## src/rtl/sync_nff.sv

```systemverilog
// rtl/sync_nff.sv - N-flop synchroniser for a single asynchronous level input.
module sync_nff #(
  parameter int N = 2
) (
  input  logic clk_i,
  input  logic rst_ni,
  input  logic d_i,
  output logic q_o
);

  logic [N-1:0] s_q;

  always_ff @(posedge clk_i or negedge rst_ni) begin
    if (!rst_ni) begin
      s_q <= '0;
    end else begin
      s_q <= {s_q[N-2:0], d_i};
    end
  end

  assign q_o = s_q[N-1];

endmodule

```

## src/rtl/toggle_event_rx.sv

```systemverilog
// rtl/toggle_event_rx.sv - toggle-link receiver: sync, edge detect, pulse and saturating pending count.
module toggle_event_rx #(
  parameter int SYNC_STAGES = 2,
  parameter int CNT_W       = 4
) (
  input  logic             clk,
  input  logic             reset,
  input  logic             tog_in,
  output logic             pulse_out,
  output logic             evt_valid,
  input  logic             evt_ready,
  output logic [CNT_W-1:0] evt_count,
  output logic             overflow,
  input  logic             clr_ovf
);

  localparam logic [CNT_W-1:0] CNT_MAX = '1;
  localparam logic [CNT_W-1:0] CNT_ONE = {{(CNT_W-1){1'b0}}, 1'b1};

  logic             tog_sync;
  logic             d_q;
  logic             pulse_q;
  logic [CNT_W-1:0] cnt_q, cnt_d;
  logic             ovf_q, ovf_d;
  logic             evt;
  logic             pop;

  sync_nff #(
    .N(SYNC_STAGES)
  ) u_sync (
    .clk_i (clk),
    .rst_ni(reset),
    .d_i   (tog_in),
    .q_o   (tog_sync)
  );

  // d starts at 0 like the sender's TFF, so a high line at release is one event
  assign evt = tog_sync ^ d_q;
  assign pop = (cnt_q != '0) && evt_ready;

  always_comb begin
    cnt_d = cnt_q;
    ovf_d = ovf_q;
    if (clr_ovf) begin
      ovf_d = 1'b0;
    end
    if (evt && !pop) begin
      if (cnt_q == CNT_MAX) begin
        ovf_d = 1'b1;
      end else begin
        cnt_d = cnt_q + CNT_ONE;
      end
    end else if (!evt && pop) begin
      cnt_d = cnt_q - CNT_ONE;
    end
  end

  always_ff @(posedge clk or negedge reset) begin
    if (!reset) begin
      d_q     <= 1'b0;
      pulse_q <= 1'b0;
      cnt_q   <= '0;
      ovf_q   <= 1'b0;
    end else begin
      d_q     <= tog_sync;
      pulse_q <= evt;
      cnt_q   <= cnt_d;
      ovf_q   <= ovf_d;
    end
  end

  assign pulse_out = pulse_q;
  assign evt_count = cnt_q;
  assign evt_valid = (cnt_q != '0);
  assign overflow  = ovf_q;

endmodule

```

## config.mk

```make
export PLATFORM = ihp-sg13g2
export DESIGN_NAME = toggle_event_rx
export DESIGN_NICKNAME = d
export VERILOG_FILES = /design/src/rtl/sync_nff.sv /design/src/rtl/toggle_event_rx.sv
export SDC_FILE = /design/constraint.sdc
export NUM_CORES = 1
export LEC_CHECK = 0
export ABC_CLOCK_PERIOD_IN_PS = 2150
export BUFFER_PORTS_ARGS = -buffer_cell sg13g2_buf_2
export CAP_MARGIN = 20
export CORE_AREA = 30 30 93 96
export CTS_CLUSTER_DIAMETER = 100
export DETAILED_ROUTE_END_ITERATION = 6
export DIE_AREA = 0 0 123 126
export GPL_TIMING_DRIVEN = 1
export SETUP_SLACK_MARGIN = 0.02
export SLEW_MARGIN = 20
export SYNTH_ARGS = -nofsm -noshare
export SYNTH_HDL_FRONTEND = slang
export SYNTH_HIERARCHICAL = 1
export SYNTH_SLANG_ARGS = --single-unit
```

## constraint.sdc

```tcl
create_clock -name clk -period 2.15 [get_ports clk]
set_input_delay 0.43 -clock clk [delete_from_list [all_inputs] [get_ports clk]]
set_output_delay 0.43 -clock clk [all_outputs]
set_load 0.01 [all_outputs]
```

# Word-level counts from Yosys, hierarchy flattened
# Index checks and enable logic that the tools add are counted.
[totals] ff_bits=9 out_inout_bits=7 elab_cells=24
[op_classes] muxes=6 n_reduce_logical=8 addsub=2 n_bitwise=1 n_eq_ne=2
[op_table] cell="$mux 4" n=3
[op_table] cell="$add 4x1->4 const B" n=1
[op_table] cell="$eq 4x4->1 const B" n=1
[op_table] cell="$reduce_bool 4->1" n=1
[op_table] cell="$sub 4x1->4 const B" n=1
[op_table] cell="$logic_and 1x1->1" n=3
[op_table] cell="$mux 1" n=3
[op_table] cell="$logic_not 1->1" n=2
[op_table] cell="$ne 2x2->1 const B" n=1
[op_table] cell="$reduce_and 2->1" n=1
[op_table] cell="$reduce_bool 2->1" n=1
[op_table] cell="$xor 1x1->1" n=1

# Longest topological paths before layout
# Gate-level depths: netlist of the first run.
[depth] ltp_word=6 mapped_depth=5 mapped_depth_nobuf=5

# Hierarchy
# The synthesis of the first run kept the hierarchy.
[by_module_without_submodules] mod="toggle_event_rx" cells_per_inst=48 seq_area_each_um2=342.9 area_each_um2=716.6 n_inst=1
[by_module_without_submodules] mod="sync_nff" cells_per_inst=2 seq_area_each_um2=98.0 area_each_um2=98.0 n_inst=1

# Least setup slack after synthesis of the first run
# Ideal clock, no wire load.
[synth_timing] path_type="flip-flop to output port" start="register cnt_q[0], in the netlist evt_count[0]" end="output port evt_valid" stages_incl_launch_ff=4 n_path_buf=1 t_arrival_ps=496 t_required_ps=1720 path_slack_ps=1224 path_cell_list="dfrbpq_1 buf_1 inv_1 nand2_1"
[synth_via] elab_chain_cells=1
[synth_rtl] element="start: declaration" line_no="toggle_event_rx.sv:23" source="logic [CNT_W-1:0] cnt_q, cnt_d;"
[synth_rtl] element="start signal: assignment" line_no="toggle_event_rx.sv:67" source="cnt_q <= cnt_d;"
[synth_rtl] element="$reduce_bool 4->1" line_no="toggle_event_rx.sv:74" source="assign evt_valid = (cnt_q != '0);"
[synth_rtl] element="end: declaration" line_no="toggle_event_rx.sv:10" source="output logic evt_valid,"
# Every way passes these cells.

# Worst setup path after layout of the first run
[layout_timing] start="register cnt_q[3], in the netlist evt_count[3]" end="output port evt_valid"
# Same word-level chain as after synthesis.

==> flow_summary.yaml, run 1 <==
outcome:
  outcome: "finished clean"
power_and_ir_drop:
  power.leakage_nw: 190.2
  clock_power_share: 0.134
  pwr-share-seq: 0.592
  powerDensity_mw_per_mm2: 497.8
  finalPower_w: 0.0004787
  power_frac_comb: 0.274
  p_sw_w: 0.0001326
  p_int_w: 0.0003459
  switching_share: 0.2769
  ir_drop_mv: 1.454
timing:
  rsz0062_at_grt: "no"
  drv_slew: 0
  relSlewSlack: 0.8923
  drv_fanout: 0
  setup_tns_ns: 0
  fin_skew_ns: 0.0007428
  hold_viol_final: 0
  period_minus_slack_ns: 1.179
  setup-violations-final: 0
  hold_ws_ns: 0.2012
  worstMarginPinSlew_ns: 0.2700
  max_freq_ghz: 0.8485
  post-route-period-util: 0.5482
cells_and_area:
  layout_common_cells: "buf_2, dfrbpq_1, o21ai_1, nand2_1, inv_1"
  fill_cells: 295
  drive_gt1_frac: 0.2388
  final_common_cell: "buf_2"
  area_growth_syn_to_layout_pct: 18.04
  diodes: 0
  layout.nets: 73
  fin_util: 0.2398
yosys:
  synth_cell_types: 18
  syn_inst: 50
  syn_area_sq_um: 814.7
  ys_ff_latch: 9
  ys_warn_count: 4
  synth_nets: 55
  yosysSeqAreaShare: 0.5413
  avgSynthCellArea_sq_um: 16.29
critical_path:
  cp_data_arrival_time_ns: 0.75
  start_kind: "flip-flop"
  cp_max_fo: 8
  endpoint_kind: "output pin"
  r2r_start: "u_sync/s_q[1]$_DFF_PN0_"
  cp.required_ns: 1.72
  worstSetupPathType: "flip-flop to output pin"
  startpoint: "evt_count[3]$_DFFE_PN0P_"
global_routing:
  antenna_found_initial: 0
  grt_pass1_wl_um: 2541
  grt_max_degree: 9
  grt_pass1_vias: 430
  grt_use_total: 0.01540
  overflow: 0
route:
  drc: 0
  via_per_inst: 6.179
  wl_per_cell_um: 25.22
  first_iter_violations: 11
  drt_wl_total_um: 1690
  dr.pass1.iters: 4
  final_antenna_net_count: 0
  dr_total_vias: 414
cts:
  cts_root_buf: "buf_2"
  clkTransAtPathRegs_ns: 0.05
  clockBufferDepth: 2
  cts_buffers: 3
  clock_latency_ns: 0.16
  tritoncts_num_sinks: 9
  cts_resized: 0
  cts_tree: "done"
  postCtsSetupBuffers: 0
  hold_buffers: 0
  h-tree-depth: 1
floorplan:
  die_h_um: 126
  row_count: 17
  die_area_sq_mm: 0.01550
  die_x_um: 123
  taps: 0
  io_pins: 12
  design.core.area_sq_mm: 0.004010
  initial_core_util: 0.2032
placement:
  routabilityCongestion: 0.5035
  hpwlAfterDp_um: 1390
  numPortBuffers: 11
min_path:
  hp-class: "flip-flop to flip-flop"
  hold_path.startpoint: "u_sync/s_q[0]$_DFF_PN0_"
job:
  drv_cap: 0
-- cells in the mapped netlist (all sizes together) --
| cell | count | area, sq um |
|---|---|---|
| nor2b | 2 | 18.14 |
| dfrbpq | 9 | 440.9 |
| xnor2 | 1 | 14.52 |
| o21ai | 8 | 72.58 |
| nand2b | 1 | 9.072 |
| and3 | 2 | 25.40 |
| inv | 4 | 23.59 |
| or2 | 1 | 9.072 |
| nand2 | 7 | 50.80 |
| a22oi | 2 | 21.70 |
| nand3 | 3 | 27.22 |
| buf | 1 | 7.258 |
| nor3 | 1 | 9.072 |
| nor2 | 3 | 21.77 |
| a21oi | 1 | 9.072 |
| nor4 | 4 | 54.43 |
-- flip-flops by register name, indices dropped and copies added (netlist names) --
name,count
overflow,1
d_q,1
u_sync/s_q,2
evt_count,4
pulse_out,1
-- cells by family after synthesis --
| logic type | count (synthesis) | synth area share |
|---|---|---|
| and+or+nand+nor | 24 | 0.2762 |
| AOI/OAI and AO/OA | 11 | 0.1269 |
| DFF | 9 | 0.5413 |
| buffers and inverters | 5 | 0.03787 |
| xor gates and xnor gates | 1 | 0.01782 |
-- critical path: stages, from the launching register on --
cell	delay, ns
dfrbpq_1	0.25
nor3_1	0.17
nand2_1	0.08
buf_2	0.09
-- cell type report --
type	count	area, sq um	share of cell area
Clock buffer	3	27.22	0.02830
Clock inverter	1	5.443	0.005660
Timing Repair Buffer	14	121.6	0.1264
Inverter	4	23.59	0.02453
Sequential cell	9	440.9	0.4585
Multi-Input combinational cell	36	342.9	0.3566
-- path summary, 6_finish.rpt --
path	end	slack (ns)	cells past startpoint
min reg2reg	u_sync/s_q[1]$_DFF_PN0_	0.20	0
min in group asynchronous	pulse_out$_DFF_PN0_	0.48	1
max in group asynchronous	evt_count[1]$_DFFE_PN0P_	1.46	2
max reg2reg	evt_count[1]$_DFFE_PN0P_	1.12	5
max	evt_valid	0.97	3
min	u_sync/s_q[1]$_DFF_PN0_	0.20	0
-- through the flow --
step | setup slack [ns] | std cells | cell area [sq um]
2_1_floorplan | 1.224 | 50 | 814.7
3_3_place_gp | 1.091 | 63 | 929.0
3_5_place_dp | 1.066 | 63 | 929.0
4_1_cts | 0.9651 | 67 | 961.6
5_1_grt | 0.9043 | 67 | 961.6
6_report | 0.9715 | 67 | 961.6
-- power by group through the flow --
stage / clock (W) / combinational (W) / sequential [W]
after floorplan: 0 / 0.0000683 / 0.000292
after global placement: 0 / 0.000130 / 0.000286
after detailed placement: 0 / 0.000134 / 0.000287
after CTS: 0.0000668 / 0.000133 / 0.000284
after global routing: 0.0000708 / 0.000146 / 0.000287
final: 0.0000641 / 0.000131 / 0.000284
-- per-layer routing --
layer,share of wire,vias to the layer above,GRT usage,wire length (um)
Metal1,-,216,-,-
Metal4,0.023,0,0,39
Metal2,0.46,186,0.03376,777
Metal3,0.52,12,0.02837,873
Metal5,0,-,0,0
No activity file was read; power rests on OpenSTA's default activity.
==> inputs of run 2 (changes only) <==
--- a/config.mk
+++ b/config.mk
@@ -5,7 +5,8 @@
 export SDC_FILE = /design/constraint.sdc
 export NUM_CORES = 1
 export LEC_CHECK = 0
-export ABC_CLOCK_PERIOD_IN_PS = 2150
+export ABC_AREA = 1
+export ABC_CLOCK_PERIOD_IN_PS = 1200
 export BUFFER_PORTS_ARGS = -buffer_cell sg13g2_buf_2
 export CAP_MARGIN = 20
 export CORE_AREA = 30 30 93 96
==> constraint.sdc (replaced) <==
create_clock -name clk -period 1.2 [get_ports clk]
set_input_delay 0.24 -clock clk [delete_from_list [all_inputs] [get_ports clk]]
set_output_delay 0.24 -clock clk [all_outputs]
set_load 0.01 [all_outputs]
==> flow_summary.yaml, run 2 <==
placement:
  routabilityCongestion: 0.4905
  dpl_cell_area_sq_um: 919.9
  hpwlAfterDp_um: 1198
  numPortBuffers: 11
  placed_cells_incl_taps: 59
yosys:
  synth_nets: 51
  syn_area_sq_um: 805.6
  yosysSeqAreaShare: 0.5473
  avgSynthCellArea_sq_um: 17.51
  yosys.area.top_type: "dfrbpq_1"
  ys_ff_latch: 9
  synth_top_area_share: 0.5473
  ys_warn_count: 4
  yosysMostFrequentCell: "dfrbpq_1"
  yosys-top-cells-count: "dfrbpq_1, nand2_2, nand2_1, nand3_1"
  synth_cell_types: 18
  synth.area.top_cells: "dfrbpq_1, nand2_2, xor2_1"
  synth_ff_type: "dfrbpq_1"
  syn_inst: 46
critical_path:
  path_buf_inv: 0
  endpoint_kind: "flip-flop"
  cp_data_arrival_time_ns: 1.08
  cp.required_ns: 1.24
  worstSetupPathType: "flip-flop to flip-flop"
  slowest_stage: "dfrbpq_1"
  cp_top_family: "simple AND/OR/NAND/NOR gates"
  start_kind: "flip-flop"
  cp_max_fo: 6
  cp_common_cell: "nand3_1"
  critPathMaxStageDelay_ns: 0.22
  cp_cell_sequence: "nor2_1 -> nand2_1 -> nand2_2 -> nand3_1 -> a21oi_2 -> nand2_2 -> nand3_1 -> nand3_1 -> nand2_1"
cells_and_area:
  final_cells: 63
  diodes: 0
  layout.nets: 69
  final_common_cell: "buf_2"
  multi_input_area_sq_um: 346.6
  largest_reg_flops: 4
  layout_common_cells: "buf_2, dfrbpq_1, nand2_2, nand2_1, nand3_1"
  regArea_sq_um: 440.9
  area_growth_syn_to_layout_pct: 18.24
  fill_cells: 295
  drive_gt1_frac: 0.3968
  finish.instance_area_sq_um: 952.6
route:
  dr_total_vias: 332
  wl_metal2_um: 743
  via_per_inst: 5.270
  dr.pass1.iters: 4
  drt_wl_total_um: 1422
  first_iter_violations: 9
  metal3_wirelength_um: 678
  wl_per_cell_um: 22.57
  drc: 0
  final_antenna_net_count: 0
  wl_metal4_um: 0
timing:
  worstMarginPinSlew_ns: 0.2119
  hold_viol_final: 0
  rsz0062_at_grt: "no"
  post-route-period-util: 0.8697
  relSlewSlack: 0.9155
  hold_ws_ns: 0.1692
  drv_slew: 0
  setup-violations-final: 0
  period_minus_slack_ns: 1.044
  fin_skew_ns: 0.003162
  setup_tns_ns: 0
  drv_fanout: 0
  max_freq_ghz: 0.9582
cts:
  h-tree-depth: 1
  hold_buffers: 0
  cts_tree: "done"
  clockBufferDepth: 2
  postCtsSetupBuffers: 0
  cts_root_buf: "buf_2"
  cts_resized: 0
  cts_buffers: 3
  clock_latency_ns: 0.15
  tritoncts_num_sinks: 9
  clkTransAtPathRegs_ns: 0.05
power_and_ir_drop:
  power.leakage_nw: 192.1
  ir_drop_mv: 3.670
  powerDensity_mw_per_mm2: 1074
global_routing:
  overflow: 0
  grt_use_total: 0.01282
  grt_pass1_vias: 331
  grt_pass1_wl_um: 2095
  antenna_found_initial: 0
  grt_max_degree: 9
floorplan:
  io_pins: 12
  die_x_um: 123
  row_count: 17
  die_h_um: 126
  die_area_sq_mm: 0.01550
  initial_core_util: 0.2009
  taps: 0
  design.core.area_sq_mm: 0.004010
outcome:
  outcome: "finished clean"
min_path:
  hp-class: "input pin to flip-flop"
job:
  drv_cap: 0
==> run 2: cell types whose count changed after synthesis, sizes merged, moves of 2 or more <==
cell | before | now
and3 | 2 | 0
o21ai | 8 | 3
nand2 | 7 | 11
xor2 | 0 | 3
a21oi | 1 | 3
nor4 | 4 | 0
==> run 2: logic make-up after synthesis <==
group,Yosys count,synth area share
compound gates,7,0.08780
simple gates,23,0.2703
xor+xnor,4,0.07208
flops,9,0.5473
buf+inv,3,0.02252
==> run 2: final cells by class <==
type / instances / area share
clock buffers: 3 / 0.02857
inverters: 3 / 0.01905
clock inverters: 1 / 0.005714
flip-flops and latches: 9 / 0.4629
repair buffers: 13 / 0.1200
multi-input cells: 34 / 0.3638
==> run 2: per-stage QoR <==
step,utilization,total power (W),setup WS [ns]
global placement,0.2294,0.0009212,0.2130
global route,0.2376,0.001091,0.04333
detailed placement,0.2294,0.0009285,0.1798
finish,0.2376,0.001023,0.1564
floorplan,-,0.0007965,0.1987
CTS,0.2376,0.001042,0.1461
==> run 2: path summary, 6_finish.rpt <==
check | depth (start not counted) | slack, ns | end | from
max in group asynchronous | 2 | 0.68 | overflow$_DFF_PN0_ | reset
max reg2reg | 9 | 0.16 | evt_count[3]$_DFFE_PN0P_ | evt_count[2]$_DFFE_PN0P_
min in group asynchronous | 1 | 0.25 | u_sync/s_q[0]$_DFF_PN0_ | reset
min reg2reg | 0 | 0.20 | u_sync/s_q[1]$_DFF_PN0_ | u_sync/s_q[0]$_DFF_PN0_
min | 1 | 0.17 | u_sync/s_q[0]$_DFF_PN0_ | tog_in
max | 9 | 0.16 | evt_count[3]$_DFFE_PN0P_ | evt_count[2]$_DFFE_PN0P_
==> run 2: power by group <==
| part | switching, W | internal, W |
|---|---|---|
| registers | 0.0000442 | 0.000509 |
| clock network | 0.0000593 | 0.0000520 |
| logic | 0.000199 | 0.000159 |
==> run 2: worst register-to-register path, delay by kind of cell (launching register included) <==
kind	cells	stage delay, ns
AO/OA/AOI/OAI	1	0.12
flip-flops	1	0.22
AND/OR/NAND/NOR	8	0.58
==> run 2: layer usage <==
layer   vias to the layer above  track usage  share of wire
Metal5                        -            0              0
Metal1                      192            -              -
Metal4                        0            0              0
Metal3                        0      0.02251           0.48
Metal2                      140      0.02958           0.52
==> inputs of run 3 (changes only) <==
--- a/config.mk
+++ b/config.mk
@@ -5,7 +5,7 @@
 export SDC_FILE = /design/constraint.sdc
 export NUM_CORES = 1
 export LEC_CHECK = 0
-export ABC_AREA = 1
+export ABC_AREA = 0
 export ABC_CLOCK_PERIOD_IN_PS = 1200
 export BUFFER_PORTS_ARGS = -buffer_cell sg13g2_buf_2
 export CAP_MARGIN = 20
==> flow_summary.yaml, run 3 (synthesized netlist as in run 1, its figures left out) <==
outcome:
  outcome: "finished clean"
timing:
  post-route-period-util: 0.8166
  max_freq_ghz: 1.020
  period_minus_slack_ns: 0.9799
  drv_slew: 0
  setup-violations-final: 0
  drv_fanout: 0
  setup_slack_ns: 0.2201
  fin_skew_ns: 0.001962
  hold_viol_final: 0
  relSlewSlack: 0.9040
  setup_tns_ns: 0
  worstMarginPinSlew_ns: 0.2407
  rsz0062_at_grt: "no"
floorplan:
  taps: 0
  design.core.area_sq_mm: 0.004010
  row_count: 17
  die_x_um: 123
  io_pins: 12
  die_area_sq_mm: 0.01550
  die_h_um: 126
  initial_core_util: 0.2032
power_and_ir_drop:
  power.leakage_nw: 193.8
  powerDensity_mw_per_mm2: 885.7
  ir_drop_mv: 2.374
critical_path:
  worstSetupPathType: "flip-flop to output pin"
  r2r-end: "evt_count[1]$_DFFE_PN0P_"
  r2r_start: "u_sync/s_q[1]$_DFF_PN0_"
  startpoint: "evt_count[3]$_DFFE_PN0P_"
  critPathMaxStageDelay_ns: 0.25
  reg2reg_slack_ns: 0.23
  slowest_stage: "dfrbpq_1"
  cp_max_fo: 8
  start_kind: "flip-flop"
  endpoint_kind: "output pin"
  cp_data_arrival_time_ns: 0.74
  critPathCapture: "evt_valid"
  cp.required_ns: 0.96
  worst_r2r_path_depth: 5
  cp_cell_sequence: "nor3_1 -> nand2_1 -> buf_2"
cells_and_area:
  area_growth_syn_to_layout_pct: 18.04
  fill_cells: 281
  diodes: 0
  multi_input_area_sq_um: 342.9
  drive_gt1_frac: 0.2388
  fin_util: 0.2398
  layout.nets: 73
  final_common_cell: "buf_2"
  regArea_sq_um: 440.9
  layout_common_cells: "buf_2, dfrbpq_1, o21ai_1, nand2_1, inv_1"
  largest_reg_flops: 4
cts:
  clkTransAtPathRegs_ns: 0.05
  cts_buffers: 3
  clock_latency_ns: 0.15
  h-tree-depth: 1
  hold_buffers: 0
  clockBufferDepth: 2
  cts_resized: 0
  tritoncts_num_sinks: 9
  postCtsSetupBuffers: 0
  cts_root_buf: "buf_2"
  cts_tree: "done"
placement:
  hpwlAfterDp_um: 1387
  place_ws_ns: 0.2627
  routabilityCongestion: 0.5041
  numPortBuffers: 11
route:
  drt_wl_total_um: 1612
  dr.pass1.iters: 4
  via_per_inst: 6.194
  drc: 0
  first_iter_violations: 7
  dr_total_vias: 415
  wl_per_cell_um: 24.06
  final_antenna_net_count: 0
global_routing:
  overflow: 0
  grt_pass1_wl_um: 2433
  grt_use_total: 0.01495
  grt_max_degree: 9
  antenna_found_initial: 0
  grt_pass1_vias: 379
job:
  drv_cap: 0
min_path:
  hp-class: "input pin to flip-flop"
[run 3: cell types whose count changed in the layout (fill, tap and decap cells not counted), moves of 2 or more]
cell / before / now
xor2_1: 3 / 0
nand2_2: 7 / 0
and3_1: 0 / 2
nor4_1: 0 / 3
o21ai_1: 3 / 8
nand2_1: 4 / 7
[run 3: layer usage]
| layer | vias to the layer above | wire, um | global-route usage | share of wire |
|---|---|---|---|---|
| Metal1 | 217 | - | - | - |
| Metal4 | 0 | 39 | 0.002689 | 0.024 |
| Metal5 | - | 0 | 0 | 0 |
| Metal3 | 12 | 792 | 0.02701 | 0.49 |
| Metal2 | 186 | 780 | 0.03077 | 0.48 |
[run 3: critical path, delay by kind of cell (launching register included)]
kind / cells / cell delay [ns]
flops: 1 / 0.25
simple gates: 2 / 0.25
buf+inv: 1 / 0.09
[run 3: through the flow]
step           power (W)  area (sq um)  cells  hold WS (ns)
5_1_grt        0.0008998         961.6     67        0.1522
3_3_place_gp   0.0007490         929.0     63        0.1912
2_1_floorplan  0.0006456         814.7     50        0.1836
6_report       0.0008517         961.6     67        0.1680
4_1_cts        0.0008620         961.6     67        0.1638
3_5_place_dp   0.0007531         929.0     63        0.1885
[run 3: area by class of cell]
class,count,share of cell area
clock inverter,1,0.005660
multi-input combinational,36,0.3566
sequential,9,0.4585
timing repair buffer,14,0.1264
clock buffer,3,0.02830
inverter,4,0.02453
[run 3: how the worst min path moves through the flow]
| stage | startpoint | endpoint | slack, ns | cells past startpoint |
|---|---|---|---|---|
| 2_1_floorplan | u_sync/s_q[0]$_DFF_PN0_ | u_sync/s_q[1]$_DFF_PN0_ | 0.18 | 0 |
| 3_3_place_gp | u_sync/s_q[0]$_DFF_PN0_ | u_sync/s_q[1]$_DFF_PN0_ | 0.19 | 0 |
| 6_report | tog_in | u_sync/s_q[0]$_DFF_PN0_ | 0.17 | 1 |
| 4_1_cts | tog_in | u_sync/s_q[0]$_DFF_PN0_ | 0.16 | 1 |
| 3_5_place_dp | u_sync/s_q[0]$_DFF_PN0_ | u_sync/s_q[1]$_DFF_PN0_ | 0.19 | 0 |
| 5_1_grt | tog_in | u_sync/s_q[0]$_DFF_PN0_ | 0.15 | 1 |
[run 3: power breakdown]
group          total [W]  internal (W)  switching [W]
logic           0.000234     0.0000968       0.000137
clock network   0.000112     0.0000520      0.0000600
registers       0.000506      0.000471      0.0000343
